$ cat config.mk
export PLATFORM = asap7
export DESIGN_NAME = w_74hc_gate_bank
export DESIGN_NICKNAME = d
export VERILOG_FILES = /design/src/rtl/w_gate_pkg.sv /design/src/rtl/w_gate_cell.sv /design/src/rtl/w_74hc_gate_bank.sv
export SDC_FILE = /design/constraint.sdc
export NUM_CORES = 1
export LEC_CHECK = 0
export ABC_AREA = 1
export BUFFER_PORTS_ARGS = -buffer_cell BUFx2_ASAP7_75t_R
export CAP_MARGIN = 20
export CORE_ASPECT_RATIO = 1.1
export CORE_MARGIN = 0.75
export CORE_UTILIZATION = 45
export CORNER = BC
export CTS_CLUSTER_DIAMETER = 15
export DETAILED_ROUTE_END_ITERATION = 8
export PLACE_DENSITY = 0.69
export SLEW_MARGIN = 30
export SYNTH_ARGS = -nofsm -noshare
export SYNTH_HDL_FRONTEND = slang
export SYNTH_HIERARCHICAL = 1
export SYNTH_MINIMUM_KEEP_SIZE = 0
export SYNTH_SLANG_ARGS = --single-unit
export TNS_END_PERCENT = 5
$ cat constraint.sdc
# times in ps, capacitances in fF
create_clock -name clk -period 585 [get_ports clk]
set_input_delay 58.5 -clock clk [delete_from_list [all_inputs] [get_ports clk]]
set_output_delay 58.5 -clock clk [all_outputs]
set_load 2 [all_outputs]
$ cat src/rtl/w_gate_pkg.sv
// Shared types and constants for the gate bank: function codes, self-test FSM states, reference truth tables.
// Latency: none (declarations and pure functions only).
// Backpressure: none.
package w_gate_pkg;

    localparam int FN_W = 3;

    localparam logic [FN_W-1:0] FN_NAND = 3'b000;
    localparam logic [FN_W-1:0] FN_AND  = 3'b001;
    localparam logic [FN_W-1:0] FN_NOR  = 3'b010;
    localparam logic [FN_W-1:0] FN_OR   = 3'b011;
    localparam logic [FN_W-1:0] FN_XOR  = 3'b100;
    localparam logic [FN_W-1:0] FN_XNOR = 3'b101;
    localparam logic [FN_W-1:0] FN_NOTA = 3'b110;
    localparam logic [FN_W-1:0] FN_BUFA = 3'b111;

    typedef enum logic [1:0] {
        IDLE  = 2'd0,
        APPLY = 2'd1,
        CHECK = 2'd2,
        DONE  = 2'd3
    } st_t;

    // Reference model built from truth-table constants, deliberately unlike the
    // boolean decode in w_gate_cell so a decode error in the cell shows up as a
    // self-test failure. The table is indexed by {a,b}.
    function automatic logic golden(input logic [FN_W-1:0] fn, input logic a, input logic b);
        logic [3:0] tt;
        case (fn)
            FN_NAND: tt = 4'b0111;
            FN_AND:  tt = 4'b1000;
            FN_NOR:  tt = 4'b0001;
            FN_OR:   tt = 4'b1110;
            FN_XOR:  tt = 4'b0110;
            FN_XNOR: tt = 4'b1001;
            FN_NOTA: tt = 4'b0011;
            FN_BUFA: tt = 4'b1100;
            default: tt = 4'b0000;
        endcase
        return tt[{a, b}];
    endfunction

endpackage

$ cat src/rtl/w_gate_cell.sv
// One 2-input gate whose function is chosen by fn.
// Latency: combinational.
// Backpressure: none.
module w_gate_cell
    import w_gate_pkg::*;
(
    input  logic [FN_W-1:0] fn,
    input  logic            a,
    input  logic            b,
    output logic            y
);

    // Decode the function code into the gate output.
    always_comb begin
        y = 1'b0;
        case (fn)
            FN_NAND: y = ~(a & b);
            FN_AND:  y = a & b;
            FN_NOR:  y = ~(a | b);
            FN_OR:   y = a | b;
            FN_XOR:  y = a ^ b;
            FN_XNOR: y = ~(a ^ b);
            FN_NOTA: y = ~a;
            FN_BUFA: y = a;
            default: y = 1'b0;
        endcase
    end

endmodule

$ cat src/rtl/w_74hc_gate_bank.sv
// Bank of N_CH registered 2-input gates sharing one selectable function, with a truth-table self-test.
// Latency: 1 cycle A/B to Y; self-test runs 8 busy cycles then a 1-cycle done pulse.
// Backpressure: none; strobes arriving outside IDLE are dropped.
module w_74hc_gate_bank
    import w_gate_pkg::*;
#(
    parameter int N_CH = 4
) (
    input  logic             clk,
    input  logic             rst_n,
    input  logic [N_CH-1:0]  A,
    input  logic [N_CH-1:0]  B,
    input  logic [FN_W-1:0]  fn_sel,
    input  logic             fn_load,
    input  logic [N_CH-1:0]  inject_fault,
    input  logic             test_start,
    output logic [N_CH-1:0]  Y,
    output logic [FN_W-1:0]  active_fn,
    output logic             test_busy,
    output logic             test_done,
    output logic             test_pass,
    output logic [N_CH-1:0]  fail_ch
);

    st_t             state_q;
    st_t             state_d;
    logic [1:0]      vec_q;
    logic [N_CH-1:0] a_int;
    logic [N_CH-1:0] b_int;
    logic [N_CH-1:0] cell_y;
    logic [N_CH-1:0] core_q;
    logic [N_CH-1:0] mismatch;
    logic            golden_bit;
    logic            normal_mode;

    assign normal_mode = (state_q == IDLE) || (state_q == DONE);
    assign test_busy   = (state_q == APPLY) || (state_q == CHECK);
    assign test_done   = (state_q == DONE);
    assign golden_bit  = golden(active_fn, vec_q[1], vec_q[0]);
    assign mismatch    = core_q ^ {N_CH{golden_bit}};

    // Drive the gate inputs from the pins, or broadcast the test vector while applying it.
    always_comb begin
        a_int = A;
        b_int = B;
        if (state_q == APPLY) begin
            a_int = {N_CH{vec_q[1]}};
            b_int = {N_CH{vec_q[0]}};
        end
    end

    for (genvar i = 0; i < N_CH; i++) begin : g_cell
        w_gate_cell u_cell (
            .fn (active_fn),
            .a  (a_int[i]),
            .b  (b_int[i]),
            .y  (cell_y[i])
        );
    end

    // Self-test sequencing: four APPLY/CHECK pairs, then one DONE cycle.
    always_comb begin
        state_d = state_q;
        case (state_q)
            IDLE:    if (test_start) state_d = APPLY;
            APPLY:   state_d = CHECK;
            CHECK:   state_d = (vec_q == 2'd3) ? DONE : APPLY;
            DONE:    state_d = IDLE;
            default: state_d = IDLE;
        endcase
    end

    // State register plus the core output register, which runs in every mode.
    always_ff @(posedge clk) begin
        if (!rst_n) begin
            state_q <= IDLE;
            core_q  <= '0;
        end else begin
            state_q <= state_d;
            core_q  <= cell_y ^ inject_fault;
        end
    end

    // Pin-facing outputs: Y follows the gates only in normal mode, function latches only in IDLE.
    always_ff @(posedge clk) begin
        if (!rst_n) begin
            Y         <= '0;
            active_fn <= FN_NAND;
        end else begin
            if (normal_mode) Y <= cell_y ^ inject_fault;
            if ((state_q == IDLE) && fn_load) active_fn <= fn_sel;
        end
    end

    // Vector counter and sticky result flags; cleared only by a new test or reset.
    always_ff @(posedge clk) begin
        if (!rst_n) begin
            vec_q     <= 2'd0;
            fail_ch   <= '0;
            test_pass <= 1'b0;
        end else begin
            case (state_q)
                IDLE: begin
                    if (test_start) begin
                        vec_q     <= 2'd0;
                        fail_ch   <= '0;
                        test_pass <= 1'b0;
                    end
                end
                CHECK: begin
                    fail_ch <= fail_ch | mismatch;
                    if (vec_q != 2'd3) vec_q <= vec_q + 2'd1;
                end
                DONE:    test_pass <= ~|fail_ch;
                default: ;
            endcase
        end
    end

endmodule

Word-level counts from Yosys, hierarchy flattened
Memory sizes are Yosys's and may differ from the RTL's. A register that Yosys moved wholly into a read port is not among the register bits.
Index checks and enable logic that the tools add are counted.
W data, S select, Z words.
{"block": "totals", "register_bits": 20, "romBits": 32, "in_bits": 19, "elab_cells": 87, "n_memories": 1}
{"block": "op_classes", "n_addsub": 1, "n_lt_le_gt_ge": 1, "eq_ne": 14, "mux": 20, "bitwise": 31, "n_reduce_logical": 12}
{"memory": "(name not given)", "depth": 8, "width": 4, "rd": 1, "rd_clocked_by_memory_dff": 1, "write_ports": 0, "line_no": "w_gate_pkg.sv:29", "text": "case (fn)"}
{"operator": "$pmux W1 S8", "n": 4}
{"operator": "$not A1 Y1", "n": 16}
{"operator": "$eq A3 B3 Y1 const B", "n": 4}
{"operator": "$mux W4", "n": 3}
{"operator": "$mux W2", "n": 4}
{"operator": "$pmux W2 S4", "n": 1}
{"operator": "$pmux W4 S2", "n": 1}
{"operator": "$xor A4 B4 Y4", "n": 2}
{"operator": "$eq A2 B2 Y1 const B", "n": 3}
{"operator": "$eq A3 B2 Y1 const B", "n": 2}
{"operator": "$mux W3", "n": 2}
{"operator": "$and A1 B1 Y1", "n": 4}
{"operator": "$ne A2 B2 Y1 const B", "n": 2}
{"operator": "$or A1 B1 Y1", "n": 4}
{"operator": "$or A4 B4 Y4", "n": 1}
{"operator": "$pmux W2 S2", "n": 1}
{"operator": "$reduce_and A2 Y1", "n": 2}
{"operator": "$reduce_bool A2 Y1", "n": 2}
{"operator": "$reduce_or A4 Y1", "n": 1}
{"operator": "$xor A1 B1 Y1", "n": 4}
{"operator": "$eq A3 B1 Y1 const B", "n": 1}
{"operator": "$logic_not A3 Y1", "n": 1}
{"operator": "$lt A2 B3 Y1 const B", "n": 1}
{"operator": "$reduce_and A3 Y1", "n": 1}
{"operator": "other kinds (10)", "n": 12}

Logic depth before layout (Yosys ltp)
Gate-level depths: netlist of the first run.
{"block": "logic_depth", "ltp_word": 6, "depth_mapped": 12}

By module
The synthesis of the first run kept the hierarchy.
{"module": "w_74hc_gate_bank", "n_inst": 1, "cells_per_inst": 148, "area_per_inst_um2": 18.648}
{"module": "w_gate_cell", "n_inst": 4, "cells_per_inst": 16, "area_per_inst_um2": 1.618}

Worst setup path before layout of the first run
Ideal clock, no wire load.
{"block": "synth_path", "path_kind": "reg-to-reg", "from": "register state_q[1]", "to": "register Y[0]", "setup_time_ps": 15.2, "arrival_ps": 225.2, "required_time_ps": 569.8, "slack_ps": 344.5, "stages_incl_launch_ff": 12, "period_less_slack_ps": 240.5, "path_cell_list": "DFFHQNx1 -> BUFx6f -> INVx1 -> NOR2x1 -> INVx1 -> AO21x1 -> NOR2x2 -> AND2x2 -> OAI21x1 -> NOR2x2 -> XOR2x2 -> OA211x2"}
{"block": "synth_between", "elab_chain_cells": 6, "elab_cells_between_ends": 15, "classes_between": "2 x eq/ne; 3 x mux; 8 x bitwise; 2 x reduce/logical"}
{"element": "from (decl)", "line_no": "w_74hc_gate_bank.sv:25", "text": "st_t state_q;"}
{"element": "from (signal assigned)", "line_no": "w_74hc_gate_bank.sv:79", "text": "state_q <= state_d;"}
{"element": "$eq A2 B1 Y1 (*)", "line_no": "w_74hc_gate_bank.sv:46", "text": "if (state_q == APPLY) begin"}
{"element": "$mux W4 (*)", "line_no": "w_74hc_gate_bank.sv:46"}
{"element": "named net b_int[0]", "line_no": "w_74hc_gate_bank.sv:29", "text": "logic [N_CH-1:0] b_int;"}
{"element": "$xor A1 B1 Y1, or another cell as far along", "line_no": "w_gate_cell.sv:21, w_gate_cell.sv:22"}
{"element": "$not A1 Y1 (on tied branches)", "line_no": "w_gate_cell.sv:22, w_gate_cell.sv:17, w_gate_cell.sv:19"}
{"element": "$pmux W1 S8 (*)", "line_no": "w_gate_cell.sv:16", "text": "case (fn)"}
{"element": "named net cell_y[0]", "line_no": "w_74hc_gate_bank.sv:30", "text": "logic [N_CH-1:0] cell_y;"}
{"element": "$xor A4 B4 Y4 (*)", "line_no": "w_74hc_gate_bank.sv:90", "text": "if (normal_mode) Y <= cell_y ^ inject_fault;"}
{"element": "to (signal assigned)", "line_no": "w_74hc_gate_bank.sv:90"}
{"element": "to (decl)", "line_no": "w_74hc_gate_bank.sv:17", "text": "output logic [N_CH-1:0] Y,"}
The timed path passes the listed nets; every way through them passes the cells marked *.
A chain may end at the register's enable or synchronous reset.

Final worst setup path of the first run
{"block": "layout_path", "from": "register state_q[1]", "to": "register Y[3]"}
Same word-level chain as after synthesis.

==> results of run 1 <==
## power groups by stage
stage                     clock network [µW]  logic, µW  registers (µW)
after floorplan                            0       60.8            77.3
after global placement                     0       68.4            79.1
after detailed placement                   0       68.8            79.1
after CTS                               30.5       68.9            76.7
after global routing                    32.2       72.1            77.2
final                                   30.1       68.3            76.7
## worst max path at each step
stage / start / cells after the start / slack, ps / endpoint
2_1_floorplan: state_q[1]$_SDFFE_PN0P_ / 11 / 345 / Y[0]$_SDFFE_PN0P_
4_1_cts: state_q[1]$_SDFFE_PN0P_ / 11 / 307 / Y[3]$_SDFFE_PN0P_
6_report: state_q[1]$_SDFFE_PN0P_ / 11 / 305 / Y[3]$_SDFFE_PN0P_
3_5_place_dp: state_q[1]$_SDFFE_PN0P_ / 11 / 307 / Y[3]$_SDFFE_PN0P_
3_3_place_gp: state_q[1]$_SDFFE_PN0P_ / 10 / 309 / Y[0]$_SDFFE_PN0P_
5_1_grt: state_q[1]$_SDFFE_PN0P_ / 11 / 294 / Y[2]$_SDFFE_PN0P_
## worst max-delay path, cell delays in order, from the launching register on
cell and delay [ps]:
DFFHQNx1 69, INVx1 27, NOR2x1 13, INVx1 26, AO21x1 30, NOR2x2 15, INVx1 13, OAI21x1 9
AOI21x1 15, NOR2x2 8, XOR2x2 25, OA211x2 18
## layout make-up
type                       count  area (µm²)
inverter                      43        1.90
multi-input combinational    140        15.7
clock buffer                   4       0.335
timing repair buffer          32        2.33
tap                           56        1.63
sequential                    24        7.00
fill                         324        24.6
## synthesized netlist by cell type (all sizes together)
| library cell | n | area share |
|---|---|---|
| INV | 43 | 0.075 |
| NAND2 | 27 | 0.10 |
| NOR2 | 26 | 0.11 |
| OAI21 | 25 | 0.12 |
| DFFHQN | 24 | 0.28 |
| AOI21 | 11 | 0.051 |
| AND2 | 9 | 0.031 |
| AO21 | 9 | 0.031 |
| AND3 | 7 | 0.029 |
| XOR2 | 7 | 0.045 |
| BUF | 5 | 0.021 |
| NAND3 | 5 | 0.037 |
| OA211 | 4 | 0.019 |
| OA21 | 4 | 0.016 |
| NOR3 | 2 | 0.013 |
| AND4 | 1 | 0.0041 |
| OR2 | 1 | 0.0035 |
| OR4 | 1 | 0.0041 |
| XNOR2 | 1 | 0.0070 |
## logic make-up (layout without fill, tap and decap cells)
logic type / after synthesis / count (layout) / synth area share
AND/OR/NAND/NOR: 79 / 79 / 0.339
AO/OA/AOI/OAI: 53 / 53 / 0.233
buffers and inverters: 48 / 79 / 0.0969
flip-flops: 24 / 24 / 0.279
XOR/XNOR: 8 / 8 / 0.0522
## layer usage
layer,wire length [µm],part of all wire,vias to the layer above,track usage
M1,-,-,719,-
M2,166,0.43,841,0.148
M3,182,0.47,68,0.129
M4,25,0.065,13,0.0176
M5,12,0.031,0,0.0193
M6,0,0,0,0
M7,0,0,-,0
## through the flow
stage / hold slack (ps) / total power [µW]
after floorplan: 42.4 / 138
after global routing: 39.9 / 181
after detailed placement: 44.9 / 148
after CTS: 39.7 / 176
after global placement: 44.7 / 147
final: 39.1 / 175
## layout by cell type, fill, tap and decap left out, types with 6 or more instances in the layout
master    instances
AO21x1            9
DFFHQNx1         24
NOR2x2           10
AND3x1            6
BUFx2            35
INVx1            42
AND2x2            9
OAI21x1          25
XOR2x2            6
NOR2x1           16
AOI21x1          11
NAND2x1          23
==> results.toml, run 1 <==
[logic_synthesis]
avgSynthCellArea_um2 = 0.118
ys_seq_elements = 24
ys_warn_count = 36
yosysUniqueCellTypes = 27
syn_area_um2 = 25.1
synth_seq_area_share = 0.279
syn_inst = 212
synth_nets = 231

[worst_setup_path]
critPathLaunchType = "flip-flop"
path_max_fanout = 10
r2r_end = "Y[3]$_SDFFE_PN0P_"
rr_worst_depth = 11
critical_path_class = "flip-flop to flip-flop"
required_ps = 613
cp-end-kind = "flip-flop"
r2r_slack_ps = 305
worstPathArrival_ps = 308
rr_startpoint = "state_q[1]$_SDFFE_PN0P_"

[routing]
dr.pass1.iters = 2
vias = 1641
drc = 0
antenna_left = 0
drt_iter0_markers = 9
viasPerCell = 5.49
drt_wl_total_um = 386
wl_per_cell_um = 1.29

[placement]
dp_slack_ps = 307
dp_cells = 295
gp_congestion = 0.512
dp_hpwl_um = 324
dpl-instance-area_um2 = 28.5
place.port_buffers = 32

[cts]
ctsHtreeMaxLevel = 1
clkTransAtPathRegs_ps = 31
cts_root_buffer = "BUFx2"
cts_tree = "done"
ctsHoldBuffers = 0
clockBufferDepth = 2
clkSinkCount = 24
clkLatencyLatePin_ps = 37
numCtsBuffers = 3
cts_setup_buffers = 0
cts_resized = 0

[timing]
worstMarginPinSlew_ps = 136
fin_setup_tns_ps = 0
maxSlewHeadroom = 0.574
period_minus_slack_ps = 280
setup_slack_ps = 305
skew_ps = 3.76
min_period_over_period = 0.478
clock.fmax_mhz = 3580
setup_violations = 0
slew_viol_final = 0
hold_viol_final = 0
rsz0062_at_grt = "no"

[pwr]
swShare = 0.360
p_sw_uw = 63.0
pwr-share-seq = 0.438
powerDensity_mw_per_mm2 = 6060
pwr-share-clk = 0.172
p_leak_uw = 0.0175
max-vdd-ir-drop_mv = 1.32
pwr-share-comb = 0.390
power.internal_uw = 112

[layout]
drive_above_1_share = 0.317
syn_to_final_growth_pct = 15.0
n_antenna_cell = 0
fin_cells = 299
nets = 263
final_core_util = 0.540
design_area_um2 = 28.9

[grt]
overflow = 0
grt_start_max_net_pins = 18
grt_pass1_wl_um = 693
grt.total_usage = 0.0650
grt_pass1_vias = 1620

[floorplanning]
die_h_um = 9.34
die_area_um2 = 80.5
row_count = 28
coreArea_um2 = 53.5
ios = 33
start_util = 0.470
die_w_um = 8.62

[worst_hold_path]
hold_start = "fn_sel[0]"
hold_path.class = "input pin to flip-flop"
min_to = "active_fn[0]$_SDFFE_PN0P_"
min_path_cells = 3

[job]
max_cap_viol_count = 0

[status]
status = "finished clean"
Power figures use the tool's default switching activity.
==> inputs of run 2 (changes only) <==
Clock period 585 ps to 290 ps, I/O delays scaled along.
==> run 2 against run 1 <==
Total power increased by 100%. Register-to-register slack worse by 260 ps. Clock skew increased by 0.44 ps. Flip-flop and latch count stayed put. Worst setup slack got worse by 260 ps. Sequential share of layout area fell by 0.11 points. Count of clock-buffer cells in the layout shrank 1. Sequential power up 99%. Core utilization up 0.25 points.
==> results.toml, run 2 (synthesis results as in run 1) <==
[status]
status = "finished clean"

[cts]
clkTransAtPathRegs_ps = 33
clockBufferDepth = 2
clkLatencyLatePin_ps = 38
clkSinkCount = 24
ctsHoldBuffers = 0
numCtsBuffers = 3
cts_tree = "done"
cts_setup_buffers = 0
ctsHtreeMaxLevel = 1
cts_resized = 0
cts_root_buffer = "BUFx2"

[floorplanning]
die_w_um = 8.62
coreArea_um2 = 53.5
ios = 33
start_util = 0.470
die_h_um = 9.34
die_area_um2 = 80.5
row_count = 28

[worst_setup_path]
max_stage_delay_ps = 59
critPathLaunch = "state_q[0]$_SDFFE_PN0P_"
rr_startpoint = "state_q[0]$_SDFFE_PN0P_"
crit_slowest_cell = "DFFHQNx1"
required_ps = 319
critical_path_class = "flip-flop to flip-flop"
cp_cell_sequence = "INVx1 > AND3x1 > AO21x1 > NOR2x2 > INVx1 > OAI21x1 > AOI21x1 > NOR2x2 > XOR2x2 > OA211x2"
critPathLaunchType = "flip-flop"
cp-end-kind = "flip-flop"
path_max_fanout = 5
worstPathArrival_ps = 278
critPathBufInv = 2
crit_family = "compound AO/OA/AOI/OAI gates"

[routing]
antenna_left = 0
drc = 0
viasPerCell = 5.42
drt_wl_total_um = 374
dr.pass1.iters = 2
wl_per_cell_um = 1.24
wl_m3_um = 175
m2_length_um = 164
vias = 1630
dr_wl_m4_um = 20
drt_iter0_markers = 19

[timing]
worstMarginPinSlew_ps = 133
setup_violations = 0
min_period_over_period = 0.859
skew_ps = 4.20
whs_ps = 6.60
hold_viol_final = 0
maxSlewHeadroom = 0.584
clock.fmax_mhz = 4020
period_minus_slack_ps = 249
fin_setup_tns_ps = 0
slew_viol_final = 0
rsz0062_at_grt = "no"

[layout]
syn_to_final_growth_pct = 15.5
fillers = 317
final_common_cell = "INVx1"
seq_area_um2 = 7.00
drive_above_1_share = 0.322
design_area_um2 = 29.0
n_antenna_cell = 0
nets = 265
layout_common_cells = "INVx1, BUFx2, OAI21x1"
multi_input_area_um2 = 15.7
fin_cells = 301

[worst_hold_path]
hold_start = "test_start"
hold_path.class = "input pin to flip-flop"

[grt]
grt_pass1_vias = 1670
overflow = 0
grt.total_usage = 0.0641
grt_pass1_wl_um = 678
grt_start_max_net_pins = 18

[placement]
dp_cells = 297
place.port_buffers = 32
gp_congestion = 0.517
dpl-instance-area_um2 = 28.7
dp_hpwl_um = 318

[pwr]
max-vdd-ir-drop_mv = 2.50
p_leak_uw = 0.0177
powerDensity_mw_per_mm2 = 12100

[job]
max_cap_viol_count = 0
[run 2: worst min-delay path: stages]
cell     delay (ps)
BUFx2            12
OAI21x1          10
NOR2x1            7
[run 2: cell type report]
type | instances | area share
repair buffers | 34 | 0.0864
clock inverters | 1 | 0.00251
well taps | 56 | 0.0563
flip-flops and latches | 24 | 0.241
inverters | 43 | 0.0653
multi-input cells | 140 | 0.541
clock buffers | 3 | 0.00754
[run 2: where the power goes]
| part | switching [µW] | internal (µW) |
|---|---|---|
| Combinational | 79.3 | 60.5 |
| Clock | 40.7 | 16.2 |
| Sequential | 9.38 | 144 |
[run 2: per-layer routing]
metal,vias up,global-route usage,share of wire
M1,726,-,-
M2,837,0.140,0.44
M3,53,0.129,0.47
M4,14,0.0156,0.053
M5,0,0.0257,0.035
M6,0,0,0
M7,-,0,0
[run 2: path summary, 6_finish.rpt]
path / to / slack [ps] / cells after the start
worst min register to register: fail_ch[3]$_SDFFE_PN0P_ / 42 / 2
worst max register to register: Y[1]$_SDFFE_PN0P_ / 41 / 10
worst min-delay path: state_q[0]$_SDFFE_PN0P_ / 7 / 3
worst max-delay path: Y[1]$_SDFFE_PN0P_ / 41 / 10
[run 2: stage by stage]
| stage | total power [µW] | util | setup slack, ps |
|---|---|---|---|
| after floorplan | 279 | - | 49.5 |
| after global placement | 299 | 0.537 | 44.9 |
| after detailed placement | 299 | 0.537 | 42.4 |
| after CTS | 353 | 0.543 | 41.2 |
| after global routing | 364 | 0.543 | 31.0 |
| final | 350 | 0.543 | 41.0 |
==> inputs of run 3 (changes only) <==
Settings changed: BUFFER_PORTS_ARGS -buffer_cell BUFx2_ASAP7_75t_R to default, CORE_UTILIZATION 45 to 55, DONT_BUFFER_PORTS from default to 1, PLACE_DENSITY 0.69 to 0.74.
==> run 3 against run 2 <==
Routed wire length shrank 1.9%. Fmax grew 5.6%. Via count shrank 6.9%. Largest cell class unchanged.
==> results.toml, run 3 (synthesis results as in run 1) <==
[status]
status = "finished clean"

[worst_setup_path]
worstPathArrival_ps = 264
critPathBufInv = 2
cp_common_cell = "NOR2x2"
r2r_slack_ps = 54
crit_slowest_cell = "DFFHQNx1"
max_stage_delay_ps = 58
required_ps = 318
cp_cell_sequence = "INVx2 > AND3x1 > AO21x1 > NOR2x2 > INVx1 > OAI21x1 > AOI21x1 > NOR2x2 > XOR2x2 > OA211x2"
critical_path_class = "flip-flop to flip-flop"
path_max_fanout = 7
critPathLaunchType = "flip-flop"
crit_family = "compound AO/OA/AOI/OAI gates"
cp-end-kind = "flip-flop"

[floorplanning]
die_w_um = 7.94
die_h_um = 8.59
coreArea_um2 = 45.1
start_util = 0.557
row_count = 26
ios = 33
die_area_um2 = 68.2

[routing]
dr.pass1.iters = 2
drc = 0
drt_iter0_markers = 7
viasPerCell = 5.60
vias = 1518
m2_length_um = 145
wl_per_cell_um = 1.35
wl_m3_um = 174
dr_wl_m4_um = 35
drt_wl_total_um = 367
antenna_left = 0

[cts]
clkSinkCount = 24
cts_tree = "done"
cts_setup_buffers = 0
cts_root_buffer = "BUFx2"
numCtsBuffers = 3
ctsHtreeMaxLevel = 1
clockBufferDepth = 2
clkLatencyLatePin_ps = 36
clkTransAtPathRegs_ps = 28

[placement]
dp_hpwl_um = 310
gp_congestion = 0.498
dpl-instance-area_um2 = 26.5
place.port_buffers = 0

[grt]
grt_start_max_net_pins = 17
grt_use_m2 = 0.177
grt_pass1_vias = 1493
grt.total_usage = 0.0756
grt_use_m3 = 0.141
use_m4 = 0.0347
overflow = 0
grt_pass1_wl_um = 657
top_usage_layer = "M2"

[pwr]
p_leak_uw = 0.0165
total_power_uw = 332
max-vdd-ir-drop_mv = 2.56
powerDensity_mw_per_mm2 = 12300

[timing]
slew_viol_final = 0
whs_ps = 2.37
setup_violations = 0
maxSlewHeadroom = 0.630
clock.fmax_mhz = 4240
hold_viol_final = 0
worstMarginPinSlew_ps = 118
skew_ps = 3.22
period_minus_slack_ps = 236
rsz0062_at_grt = "no"
min_period_over_period = 0.813
fin_setup_tns_ps = 0

[worst_hold_path]
hold_path.class = "input pin to flip-flop"

[layout]
multi_input_area_um2 = 15.7
n_antenna_cell = 0
drive_above_1_share = 0.242
syn_to_final_growth_pct = 7.66
fillers = 277
design_area_um2 = 27.0
final_common_cell = "INVx1"
nets = 240
seq_area_um2 = 7.00
layout_common_cells = "INVx1, OAI21x1, DFFHQNx1"

[job]
max_cap_viol_count = 0
run 3: cell types whose count changed in the layout (fill, tap and decap cells not counted), sizes merged:
| cell | change |
|---|---|
| INV | -1 |
| BUF | -25 |
run 3: cell type report:
class	instances	share of cell area
clock buffers	3	0.00809
inverters	43	0.0701
multi-input cells	140	0.580
flip-flops and latches	24	0.259
well taps	52	0.0561
repair buffers	9	0.0270
run 3: per-layer routing:
metal	vias to the layer above	part of all wire
M7	-	0
M6	0	0
M5	2	0.030
M4	22	0.095
M3	61	0.47
M2	760	0.40
M1	673	-
run 3: report_power, final:
part	leakage [µW]	switching (µW)	total (µW)	internal [µW]
logic	0.0126	76.1	130	53.6
clock network	0.000130	35.6	49.8	14.2
registers	0.00382	8.94	153	144
run 3: stage by stage:
stage / cells / setup slack, ps / util
finish: 271 / 54.2 / 0.600
global route: 271 / 44.5 / 0.600
CTS: 271 / 53.8 / 0.600
detailed placement: 264 / 54.1 / 0.588
global placement: 264 / 55.1 / 0.588
floorplan: 212 / 49.5 / -
run 3: what timing repair did:
action,in CTS,in global routing
hold endpoints to repair,10,0
resized for setup,0,0
hold buffers,4,0
run 3: worst paths after layout:
kind	from	end	cells after the start
setup / recovery	vec_q[0]$_SDFFE_PN0P_	Y[3]$_SDFFE_PN0P_	10
hold / removal	rst_n	state_q[0]$_SDFFE_PN0P_	2
setup reg to reg	vec_q[0]$_SDFFE_PN0P_	Y[3]$_SDFFE_PN0P_	10
hold reg to reg	core_q[0]$_SDFF_PN0_	fail_ch[0]$_SDFFE_PN0P_	2
run 3: worst register-to-register path, stage delays in order, from the launching register on:
cell,delay [ps]
DFFHQNx1,58
INVx2,13
AND3x1,27
AO21x1,26
NOR2x2,15
INVx1,13
OAI21x1,9
AOI21x1,15
NOR2x2,9
XOR2x2,25
OA211x2,18
